`src/rtl/conv_pkg.sv`:
```
// Shared definitions for the 3-PE column row sequencer.
//   - CI_* : opcodes placed on ci_n when issuing a custom-instruction command.
//   - conv_state_e : sequencer state encoding.
package conv_pkg;

  localparam logic [2:0] CI_RESET  = 3'd0;
  localparam logic [2:0] CI_SEND_W = 3'd1;
  localparam logic [2:0] CI_SEND_I = 3'd2;
  localparam logic [2:0] CI_SEND_O = 3'd3;
  localparam logic [2:0] CI_GET_R  = 3'd4;

  typedef enum logic [2:0] {
    IDLE   = 3'd0,
    RST    = 3'd1,
    LOAD_W = 3'd2,
    FILL   = 3'd3,
    SEND_I = 3'd4,
    SEND_O = 3'd5,
    GET_R  = 3'd6,
    OUT    = 3'd7
  } conv_state_e;

endpackage

```
`src/rtl/conv_window3.sv`:
```
// 3-deep pixel shift window with its column (fill) counter.
//   clk, reset : clock and synchronous active-high reset
//   clear      : zero the column counter (frame start / row end)
//   shift      : accept din: w0<-w1, w1<-w2, w2<-din, col_cnt+1
//   w0..w2     : current window, w0 is the oldest pixel
//   col_cnt    : pixels accepted in the current row
module conv_window3 #(
  parameter int DataWidth = 32,
  parameter int RowLen    = 8
) (
  input  logic                          clk,
  input  logic                          reset,
  input  logic                          clear,
  input  logic                          shift,
  input  logic [DataWidth-1:0]          din,
  output logic [DataWidth-1:0]          w0,
  output logic [DataWidth-1:0]          w1,
  output logic [DataWidth-1:0]          w2,
  output logic [$clog2(RowLen+1)-1:0]   col_cnt
);

  localparam int ColW = $clog2(RowLen + 1);

  logic [DataWidth-1:0] w0_q, w0_d;
  logic [DataWidth-1:0] w1_q, w1_d;
  logic [DataWidth-1:0] w2_q, w2_d;
  logic [ColW-1:0]      col_cnt_q, col_cnt_d;

  always_comb begin
    w0_d      = w0_q;
    w1_d      = w1_q;
    w2_d      = w2_q;
    col_cnt_d = col_cnt_q;
    if (clear) begin
      // Stale window contents are harmless: three fresh pixels are
      // always shifted in before the next window is used.
      col_cnt_d = '0;
    end else if (shift) begin
      w0_d      = w1_q;
      w1_d      = w2_q;
      w2_d      = din;
      col_cnt_d = col_cnt_q + ColW'(1);
    end
  end

  always_ff @(posedge clk) begin
    if (reset) begin
      w0_q      <= '0;
      w1_q      <= '0;
      w2_q      <= '0;
      col_cnt_q <= '0;
    end else begin
      w0_q      <= w0_d;
      w1_q      <= w1_d;
      w2_q      <= w2_d;
      col_cnt_q <= col_cnt_d;
    end
  end

  assign w0      = w0_q;
  assign w1      = w1_q;
  assign w2      = w2_q;
  assign col_cnt = col_cnt_q;

endmodule

```
`src/rtl/conv_row_sequencer.sv`:
```
// Hardware master for the 3-PE column custom instruction. Loads a 3-tap
// kernel, forms 3-pixel windows within each row of a raster stream, runs
// each window through the PE column and streams one result per window.
//   clk, reset                 : clock, synchronous active-high reset
//   go                         : frame start pulse (IDLE only)
//   k_valid/k_ready/k_data     : kernel words tap0, tap1, tap2
//   px_valid/px_ready/px_data  : raster pixel stream
//   ci_start/ci_n/ci_dataa     : command to PE column, held until ci_done
//   ci_done/ci_result          : PE column response
//   res_valid/res_ready/res_data : result stream
//   busy                       : not IDLE
//   frame_done                 : pulse after the frame's last result is taken
module conv_row_sequencer #(
  parameter int DataWidth = 32,
  parameter int RowLen    = 8,
  parameter int NumRows   = 8
) (
  input  logic                 clk,
  input  logic                 reset,
  input  logic                 go,
  input  logic                 k_valid,
  output logic                 k_ready,
  input  logic [DataWidth-1:0] k_data,
  input  logic                 px_valid,
  output logic                 px_ready,
  input  logic [DataWidth-1:0] px_data,
  output logic                 ci_start,
  output logic [2:0]           ci_n,
  output logic [DataWidth-1:0] ci_dataa,
  input  logic                 ci_done,
  input  logic [DataWidth-1:0] ci_result,
  output logic                 res_valid,
  input  logic                 res_ready,
  output logic [DataWidth-1:0] res_data,
  output logic                 busy,
  output logic                 frame_done
);

  import conv_pkg::*;

  localparam int ColW = $clog2(RowLen + 1);
  localparam int RowW = $clog2(NumRows + 1);

  conv_state_e          state_q, state_d;
  logic [1:0]           sub_q, sub_d;        // word index within LOAD_W / SEND_I
  logic [RowW-1:0]      row_q, row_d;
  logic [DataWidth-1:0] res_data_q, res_data_d;
  logic                 frame_done_q, frame_done_d;

  logic                 win_clear;
  logic                 win_shift;
  logic [DataWidth-1:0] w0, w1, w2;
  logic [ColW-1:0]      col_cnt;
  logic [ColW:0]        col_after;
  logic [RowW-1:0]      row_inc;

  conv_window3 #(
    .DataWidth (DataWidth),
    .RowLen    (RowLen)
  ) u_window (
    .clk     (clk),
    .reset   (reset),
    .clear   (win_clear),
    .shift   (win_shift),
    .din     (px_data),
    .w0      (w0),
    .w1      (w1),
    .w2      (w2),
    .col_cnt (col_cnt)
  );

  // Column count as it will be after the pixel accepted this cycle.
  assign col_after = {1'b0, col_cnt} + {{ColW{1'b0}}, 1'b1};
  assign row_inc   = row_q + RowW'(1);

  always_comb begin
    state_d      = state_q;
    sub_d        = sub_q;
    row_d        = row_q;
    res_data_d   = res_data_q;
    frame_done_d = 1'b0;
    win_clear    = 1'b0;
    win_shift    = 1'b0;
    ci_start     = 1'b0;
    ci_n         = CI_RESET;
    ci_dataa     = '0;
    k_ready      = 1'b0;
    px_ready     = 1'b0;

    case (state_q)
      IDLE: begin
        if (go) begin
          state_d   = RST;
          sub_d     = '0;
          row_d     = '0;
          win_clear = 1'b1;
        end
      end

      RST: begin
        ci_start = 1'b1;
        ci_n     = CI_RESET;
        if (ci_done) begin
          state_d = LOAD_W;
          sub_d   = '0;
        end
      end

      LOAD_W: begin
        // The kernel word rides straight through to the PE column and is
        // only consumed in the cycle the PE completes the command.
        k_ready = ci_done;
        if (k_valid) begin
          ci_start = 1'b1;
          ci_n     = CI_SEND_W;
          ci_dataa = k_data;
          if (ci_done) begin
            if (sub_q == 2'd2) begin
              state_d = FILL;
              sub_d   = '0;
            end else begin
              sub_d = sub_q + 2'd1;
            end
          end
        end
      end

      FILL: begin
        px_ready = 1'b1;
        if (px_valid) begin
          win_shift = 1'b1;
          if (col_after >= (ColW + 1)'(3)) begin
            state_d = SEND_I;
            sub_d   = '0;
          end
        end
      end

      SEND_I: begin
        ci_start = 1'b1;
        ci_n     = CI_SEND_I;
        case (sub_q)
          2'd0:    ci_dataa = w0;
          2'd1:    ci_dataa = w1;
          default: ci_dataa = w2;
        endcase
        if (ci_done) begin
          if (sub_q == 2'd2) begin
            state_d = SEND_O;
            sub_d   = '0;
          end else begin
            sub_d = sub_q + 2'd1;
          end
        end
      end

      SEND_O: begin
        ci_start = 1'b1;
        ci_n     = CI_SEND_O;
        if (ci_done) state_d = GET_R;
      end

      GET_R: begin
        // n=4 pops the accumulator, so it is only ever driven here.
        ci_start = 1'b1;
        ci_n     = CI_GET_R;
        if (ci_done) begin
          res_data_d = ci_result;
          state_d    = OUT;
        end
      end

      OUT: begin
        if (res_ready) begin
          state_d = FILL;
          if (col_cnt == ColW'(RowLen)) begin
            win_clear = 1'b1;
            row_d     = row_inc;
            if (row_inc == RowW'(NumRows)) begin
              frame_done_d = 1'b1;
              state_d      = IDLE;
            end
          end
        end
      end

      default: state_d = IDLE;
    endcase
  end

  always_ff @(posedge clk) begin
    if (reset) begin
      state_q      <= IDLE;
      sub_q        <= '0;
      row_q        <= '0;
      res_data_q   <= '0;
      frame_done_q <= 1'b0;
    end else begin
      state_q      <= state_d;
      sub_q        <= sub_d;
      row_q        <= row_d;
      res_data_q   <= res_data_d;
      frame_done_q <= frame_done_d;
    end
  end

  assign res_valid  = (state_q == OUT);
  assign res_data   = res_data_q;
  assign busy       = (state_q != IDLE);
  assign frame_done = frame_done_q;

endmodule

```
`config.mk`:
```
export PLATFORM = asap7
export DESIGN_NAME = conv_row_sequencer
export DESIGN_NICKNAME = d
export VERILOG_FILES = /design/src/rtl/conv_pkg.sv /design/src/rtl/conv_window3.sv /design/src/rtl/conv_row_sequencer.sv
export SDC_FILE = /design/constraint.sdc
export NUM_CORES = 1
export LEC_CHECK = 0
export BUFFER_PORTS_ARGS = -buffer_cell BUFx2_ASAP7_75t_R
export CAP_MARGIN = 20
export CORE_MARGIN = 1
export CORE_UTILIZATION = 43
export CORNER = BC
export DETAILED_ROUTE_END_ITERATION = 12
export PLACE_DENSITY = 0.67
export SLEW_MARGIN = 25
export SYNTH_ARGS = -nofsm -noshare
export SYNTH_HDL_FRONTEND = slang
export SYNTH_SLANG_ARGS = --single-unit
export TNS_END_PERCENT = 50
```
`constraint.sdc`:
```
# times in ps, capacitances in fF
create_clock -name clk -period 227 [get_ports clk]
set_input_delay 11.35 -clock clk [delete_from_list [all_inputs] [get_ports clk]]
set_output_delay 11.35 -clock clk [all_outputs]
set_load 1 [all_outputs]
```
==> results of run 1 <==
[cell type report]
class                           instances  area, sq um
Multi-Input combinational cell        504         51.0
Inverter                              112         5.00
Clock buffer                           18         3.44
Clock inverter                         14         2.96
Fill cell                            1227         91.5
Tap cell                              112         3.27
Timing Repair Buffer                  421         34.0
Sequential cell                       142         41.5
[layer usage]
metal	up-vias	part of all wire, %
M1	3593	-
M2	4756	38
M3	513	49
M4	119	8.0
M5	0	4.5
M6	0	0
M7	-	0
[flip-flops by register name, indices dropped and copies added (netlist names)]
signal,count
frame_done,1
res_data,32
row_q,4
state_q,3
sub_q,2
u_window.col_cnt,4
u_window.w0,32
u_window.w1,32
u_window.w2,32
[synth_stat cells (all sizes together), types with 3 or more instances]
| cell | count | share of area [%] |
|---|---|---|
| AO21 | 109 | 9.3 |
| OR3 | 11 | 0.96 |
| OA21 | 4 | 0.40 |
| AND4 | 9 | 0.89 |
| NAND2 | 90 | 7.7 |
| DFFHQN | 142 | 40 |
| AND3 | 9 | 0.77 |
| NOR2 | 72 | 6.1 |
| OR2 | 10 | 0.85 |
| OR4 | 3 | 0.30 |
| AOI21 | 3 | 0.34 |
| INV | 112 | 4.8 |
| AND2 | 7 | 0.60 |
| AO32 | 34 | 3.9 |
| OA211 | 129 | 15 |
| BUF | 77 | 6.1 |
[worst max-delay path, stage by stage (launching register included)]
cell and delay, ps:
DFFHQNx2 45, BUFx6f 19, BUFx12f 15, NOR2x1 10, AO21x1 17, AO21x1 15, AO32x1 23, BUFx2 14
[repair_timing]
item	4_1_cts	5_1_grt
setup endpoints to repair	36	82
setup buffers	13	5
cloned	8	3
hold endpoints to repair	76	3
resized for setup	48	25
hold buffers	190	3
pin swaps	5	16
[metrics by stage]
step	instances	power, mW
2_1_floorplan	835	1.58
3_3_place_gp	1070	1.67
3_5_place_dp	1070	1.68
4_1_cts	1313	2.79
5_1_grt	1323	2.89
6_report	1323	2.81
[where the power goes]
group / switching (mW) / internal (mW)
combinational: 0.353 / 0.390
clock: 0.481 / 0.483
sequential: 0.0537 / 1.05
[path summary, 6_finish.rpt]
path | from | to | depth (start not counted)
worst min register to register | u_window.col_cnt[3] | u_window.col_cnt[3] | 2
worst max register to register | state_q[0] | u_window.col_cnt[2] | 8
worst min-delay path | reset | u_window.col_cnt[3] | 4
worst max-delay path | sub_q[0] | ci_dataa[21] | 7
[cells by family (layout without fill, tap and decap cells)]
family	Yosys count	in the layout	synth area share (%)
AOI/OAI and AO/OA	283	283	29.1
xor gates and xnor gates	3	3	0.468
buffers and inverters	189	565	10.9
DFF	142	142	40.3
and+or+nand+nor	218	218	19.3
==> out/results.ini, run 1 <==
[cells_and_area]
fin_nets=1301
mostFrequentLayoutCell=BUFx2
area_growth_pct=37.3
design_area_sq_um=141
final_cell_mix=BUFx2, DFFHQNx1, OA211x2
drive_gt1_share_pct=52.3
fin_util_pct=60.7
diodes=0

[route]
vias=8981
wirelength_mm=2.51
dr_wl_m3_mm=1.23
drtIter0Drc=177
wire_per_inst_um=1.89
drc=0
dr_wl_m4_um=200
viasPerCell=6.79
wl_m2_um=956
drtAntennaViolNets=0
dr.pass1.iters=4

[grt]
grt_use_m3_pct=20.0
grt_use_m4_pct=2.41
grt_pass1_wl_mm=3.90
gr-total-overflow=0
busiest_layer=M2
grt_pass1_vias=8311
grt_max_degree=63
m2_usage_pct=22.2
groute.usage.overall_pct=9.76

[timing]
slew_headroom_pct=68.1
worst_slew_pin_slew_ps=102
holdWs_ps=2.11
fin_crit_sh_pct=104
fin_tns_setup_ps=-187
fin_crit_ps=236
fmax_ghz=4.24
hold_viol_final=0
rsz0062_at_grt=true
slew_violations=0
setup_viol=35
finalClockSkew_ps=5.47
postLayoutSetupSlackWorst_ps=-9.00

[place]
gp_congestion=0.537
hpwl_mm=1.48
port-buffer-count=175
dpl_cell_area_sq_um=116
place_ws_ps=11.3

[synth]
syn-num-nets=938
ys_warn_count=1
synth_top_flop_cell=DFFHQNx1
async_flop_share_pct=0
syn_area_per_cell_sq_um=0.123
ys_seq_elements=142
seq_area_frac_synth_pct=40.3
syn_area_sq_um=103
synth.distinct_cells=30
netlist_instances=835

[floorplanning]
rows=56
die_h_um=17.5
coreArea_sq_um=233
io_pins=176
start_util_pct=44.2
die_area_sq_um=305
dieWidth_um=17.5

[outcome]
status=finished with violations
violations=setup timing

[hold_path]
holdCritPathClass=primary input to flip-flop

[critical_path]
cp_max_fo=8
crit_arrival_ps=225
crit_path_start_kind=flip-flop
worstSetupEndpointType=primary output
path_class=flip-flop to primary output
r2r_setup_slack_ps=-6
critPathRequiredTime_ps=216

[cts]
clock_latency_ps=64
numCtsBuffers=17
clk_pin_slew_ps=13
root_buffer=BUFx4
cts.sinks=142
h-tree-depth=4
cts_tree=built
clockBufferDepth=2

[power]
p_per_area_mw_per_mm2=19900
vdd_drop_max_mv=8.49
p_leak_nw=103

[flow_run]
drv_cap=0

Power figures use the tool's default switching activity.
==> run 2, diff against run 1 <==
- CORE_UTILIZATION: 43 -> 56
- PLACE_DENSITY: 0.67 -> 0.83
==> out/results.ini, run 2 (same netlist as run 1, synthesis figures left out) <==
[place]
gp_congestion=0.548
place_ws_ps=18.7
hpwl_mm=1.44
port-buffer-count=175
dpl_cell_area_sq_um=116

[cts]
root_buffer=BUFx4
numCtsBuffers=17
clock_latency_ps=61
cts_tree=built
h-tree-depth=4
clockBufferDepth=2
cts.sinks=142
clk_pin_slew_ps=12

[grt]
groute.usage.overall_pct=12.4
grt_pass1_vias=8462
gr-total-overflow=0
grt_pass1_wl_mm=3.97
grt_max_degree=64

[timing]
slew_headroom_pct=73.7
worst_slew_pin_slew_ps=84.0
postLayoutSetupSlackWorst_ps=-9.50
fmax_ghz=4.23
setup_viol=48
slew_violations=0
finalClockSkew_ps=3.25
rsz0062_at_grt=true
fin_crit_sh_pct=104
hold_viol_final=0
fin_crit_ps=236

[route]
drtAntennaViolNets=0
drtIter0Drc=273
drc=0
wire_per_inst_um=2.04
viasPerCell=7.09
wirelength_mm=2.67
vias=9256
dr.pass1.iters=4

[cells_and_area]
fin_nets=1298
drive_gt1_share_pct=51.7
design_area_sq_um=140
area_growth_pct=36.6
diodes=0
final_cell_mix=BUFx2, DFFHQNx1, OA211x2
mostFrequentLayoutCell=BUFx2

[floorplanning]
dieWidth_um=15.6
rows=49
start_util_pct=57.6
die_area_sq_um=242
io_pins=176
die_h_um=15.6
coreArea_sq_um=179

[critical_path]
worstSetupEndpointType=primary output
cp_max_fo=6
crit_path_start_kind=flip-flop
critPathRequiredTime_ps=216
path_class=flip-flop to primary output
crit_arrival_ps=225

[power]
p_leak_nw=106
p_per_area_mw_per_mm2=20400
power_mw=2.86
vdd_drop_max_mv=8.18

[hold_path]
holdCritPathClass=primary input to flip-flop

[outcome]
violations=setup timing
status=finished with violations

[flow_run]
drv_cap=0

[run 2: critical path, cell delays in order (launching register included)]
cell and delay (ps):
DFFHQNx2 49, BUFx12f 16, AND4x2 40, BUFx6f 21, AO32x1 20, BUFx3 13
[run 2: worst paths after layout]
kind	cells past startpoint	slack (ps)	start	to
worst min-delay path	5	4	res_ready	row_q[0]
worst min register to register	2	50	u_window.col_cnt[3]	u_window.col_cnt[3]
worst max-delay path	5	-9	state_q[0]	ci_dataa[22]
worst max register to register	9	-5	state_q[0]	u_window.w2[14]
[run 2: final cells by class]
class / instances / area [sq um]
clock buffer: 25 / 5.02
clock inverter: 6 / 0.496
fill: 718 / 38.2
inverter: 112 / 4.97
multi-input combinational: 504 / 50.9
sequential: 142 / 41.5
tap: 98 / 2.86
timing repair buffer: 418 / 34.7
[run 2: stage by stage]
stage | instances | hold WS [ps] | setup TNS, ps | utilization, %
after global placement | 1057 | 33.7 | 0 | 64.8
after floorplan | 835 | 22.4 | 0 | -
after detailed placement | 1057 | 33.9 | 0 | 64.8
after global routing | 1305 | 1.25 | -586 | 78.6
final | 1305 | 3.84 | -243 | 78.6
after CTS | 1288 | 1.57 | -88.4 | 76.4
[run 2: routing by layer]
metal	track usage, %	routed length, um	part of all wire [%]	vias to the layer above
M1	-	-	-	3586
M3	26.0	1380	52	739
M4	3.06	293	11	153
M2	26.5	859	32	4774
M7	0	0	0	-
M6	0	0	0	2
M5	4.69	135	5.1	2
[run 2: what timing repair did]
action | CTS | global route
pin swaps | 1 | 11
hold endpoints to repair | 78 | 0
setup buffers | 7 | 8
gates cloned | 2 | 9
hold buffers | 192 | 0
resized for setup | 24 | 55
setup endpoints to repair | 36 | 65
[run 2: power by group]
group / total (mW) / switching (mW) / internal (mW)
Clock: 1.02 / 0.394 / 0.624
Sequential: 1.11 / 0.0554 / 1.06
Combinational: 0.733 / 0.351 / 0.383
Total: 2.86 / 0.800 / 2.06
==> run 3, diff against run 2 <==
- ABC_AREA: unset -> 1
- PLACE_DENSITY: 0.83 -> 0.8
==> out/results.ini, run 3 <==
[grt]
grt_max_degree=74
grt_pass1_wl_mm=3.99
grt_pass1_vias=8776
gr-total-overflow=0
groute.usage.overall_pct=12.4

[power]
p_int_mw=2.23
p_per_area_mw_per_mm2=21800
p_sw_mw=0.887
clock_power_share_pct=36.5
vdd_drop_max_mv=9.93
power_switching_share_pct=28.5
seqPwrFrac_pct=34.5
p_leak_nw=102
combPwrFrac_pct=29.0

[timing]
hold_viol_final=0
holdWs_ps=4.41
postLayoutSetupSlackWorst_ps=-5.12
fin_crit_sh_pct=102
slew_violations=0
rsz0062_at_grt=true
slew_headroom_pct=77.3
fmax_ghz=4.31
worst_slew_pin_slew_ps=72.7
fin_tns_setup_ps=-84.2
setup_viol=30
finalClockSkew_ps=3.73
fin_crit_ps=232

[route]
vias=9050
viasPerCell=6.71
drtIter0Drc=262
drc=0
wl_m2_um=844
wirelength_mm=2.54
dr_wl_m4_um=251
drtAntennaViolNets=0
dr.pass1.iters=3
wire_per_inst_um=1.88
dr_wl_m3_mm=1.31

[critical_path]
crit_path_start_kind=flip-flop
cpPeakStageDelay_ps=39
cp_max_fo=9
worstSetupEndpointType=primary output
cpMaxStageDelayCell=DFFHQNx1
critPathRequiredTime_ps=216
path_class=flip-flop to primary output
crit_path_cell_trace=BUFx3, NAND2x2, NOR2x2, BUFx6f, AND3x1, AO21x1, BUFx3
path_common_cell=BUFx3
crit_arrival_ps=221

[synth]
async_flop_share_pct=0
syn_area_per_cell_sq_um=0.122
syn-num-nets=960
ys_top_cells_by_count=OA21x2, INVx1, DFFHQNx1, AO21x1, NAND2x1
syn_area_sq_um=104
synth_top_cell_area_share_pct=39.6
synth.distinct_cells=27
synth_area_leaders=DFFHQNx1, OA21x2, INVx1
seq_area_frac_synth_pct=39.6
ys_seq_elements=142
yosysTopAreaCell=DFFHQNx1
netlist_instances=857
synth.most_common_cell=OA21x2
ys_warn_count=1
synth_top_flop_cell=DFFHQNx1

[cts]
clock_latency_ps=62
root_buffer=BUFx4
h-tree-depth=4
clockBufferDepth=2
cts_tree=built
numCtsBuffers=17
cts.sinks=142
clk_pin_slew_ps=14

[outcome]
status=finished with violations
violations=setup timing

[floorplanning]
die_area_sq_um=245
coreArea_sq_um=184
io_pins=176
start_util_pct=56.9
dieWidth_um=15.7
die_h_um=15.7
rows=50

[cells_and_area]
final_cell_mix=BUFx2, OA21x2, INVx1
diodes=0
mostFrequentLayoutCell=BUFx2
drive_gt1_share_pct=57.4
fin_nets=1340
area_growth_pct=36.5
fin_util_pct=77.7
design_area_sq_um=143

[flow_run]
drv_cap=0

[place]
port-buffer-count=175
gp_congestion=0.586
hpwl_mm=1.46
dpl_cell_area_sq_um=117
place_ws_ps=11.3

[hold_path]
holdCritPathClass=primary input to flip-flop

run 3: cell types whose count changed after synthesis, sizes merged, moves of 27 or more:
cell   change
AO22      +32
OA21     +192
NAND2     -34
AO21      -37
AO32      -34
OA211     -97
NOR2      -48
AND3      +27
INV       +42
run 3: layout make-up:
cell class / count / area (sq um)
clock buffers: 24 / 5.61
clock inverters: 7 / 0.860
fillers: 857 / 41.0
inverters: 154 / 6.91
multi-input cells: 496 / 51.1
flip-flops and latches: 142 / 41.4
well taps: 100 / 2.92
repair buffers: 426 / 33.8
run 3: layer usage:
metal	part of all wire [%]	global-route usage [%]
M2	33	25.3
M3	51	26.4
M4	9.9	3.57
M5	5.4	4.87
M6	0	0
M7	0	0
run 3: cells by family after synthesis:
family	count (synthesis)	synth area share, %
AOI/OAI and AO/OA	361	36.1
DFF	142	39.6
buffers and inverters	219	11.8
xor gates and xnor gates	3	0.461
and+or+nand+nor	132	12.0
run 3: power by group through the flow:
stage               logic [mW]  clock network, mW  registers, mW
global route             0.934               1.17           1.08
floorplan                0.581                  0           1.10
CTS                      0.851               1.14           1.07
finish                   0.904               1.14           1.07
detailed placement       0.694                  0           1.11
global placement         0.691                  0           1.11
run 3: critical path, delay by kind of cell, from the launching register on:
kind	cells	cell delay, ps
simple gates	3	44
compound gates	1	18
buf+inv	3	54
flops	1	39
run 3: final timing paths:
kind / start / endpoint / slack (ps) / cells past startpoint
setup reg to reg: state_q[1] / u_window.w2[8] / 2 / 10
hold reg to reg: u_window.w0[6] / u_window.w0[6] / 46 / 2
setup / recovery: state_q[0] / ci_dataa[30] / -5 / 7
hold / removal: ci_result[19] / res_data[19] / 4 / 5
run 3: timing repair:
item | CTS | global route
gates cloned | 1 | 1
gates resized for setup | 26 | 29
setup buffers | 16 | 7
setup endpoints to repair | 34 | 145
hold buffers | 201 | 1
pin swaps | 3 | 9
hold endpoints to repair | 74 | 2
run 3: metrics by stage:
stage / power, mW / std cells
floorplan: 1.68 / 857
global placement: 1.80 / 1091
detailed placement: 1.80 / 1091
CTS: 3.07 / 1340
global route: 3.18 / 1349
finish: 3.11 / 1349
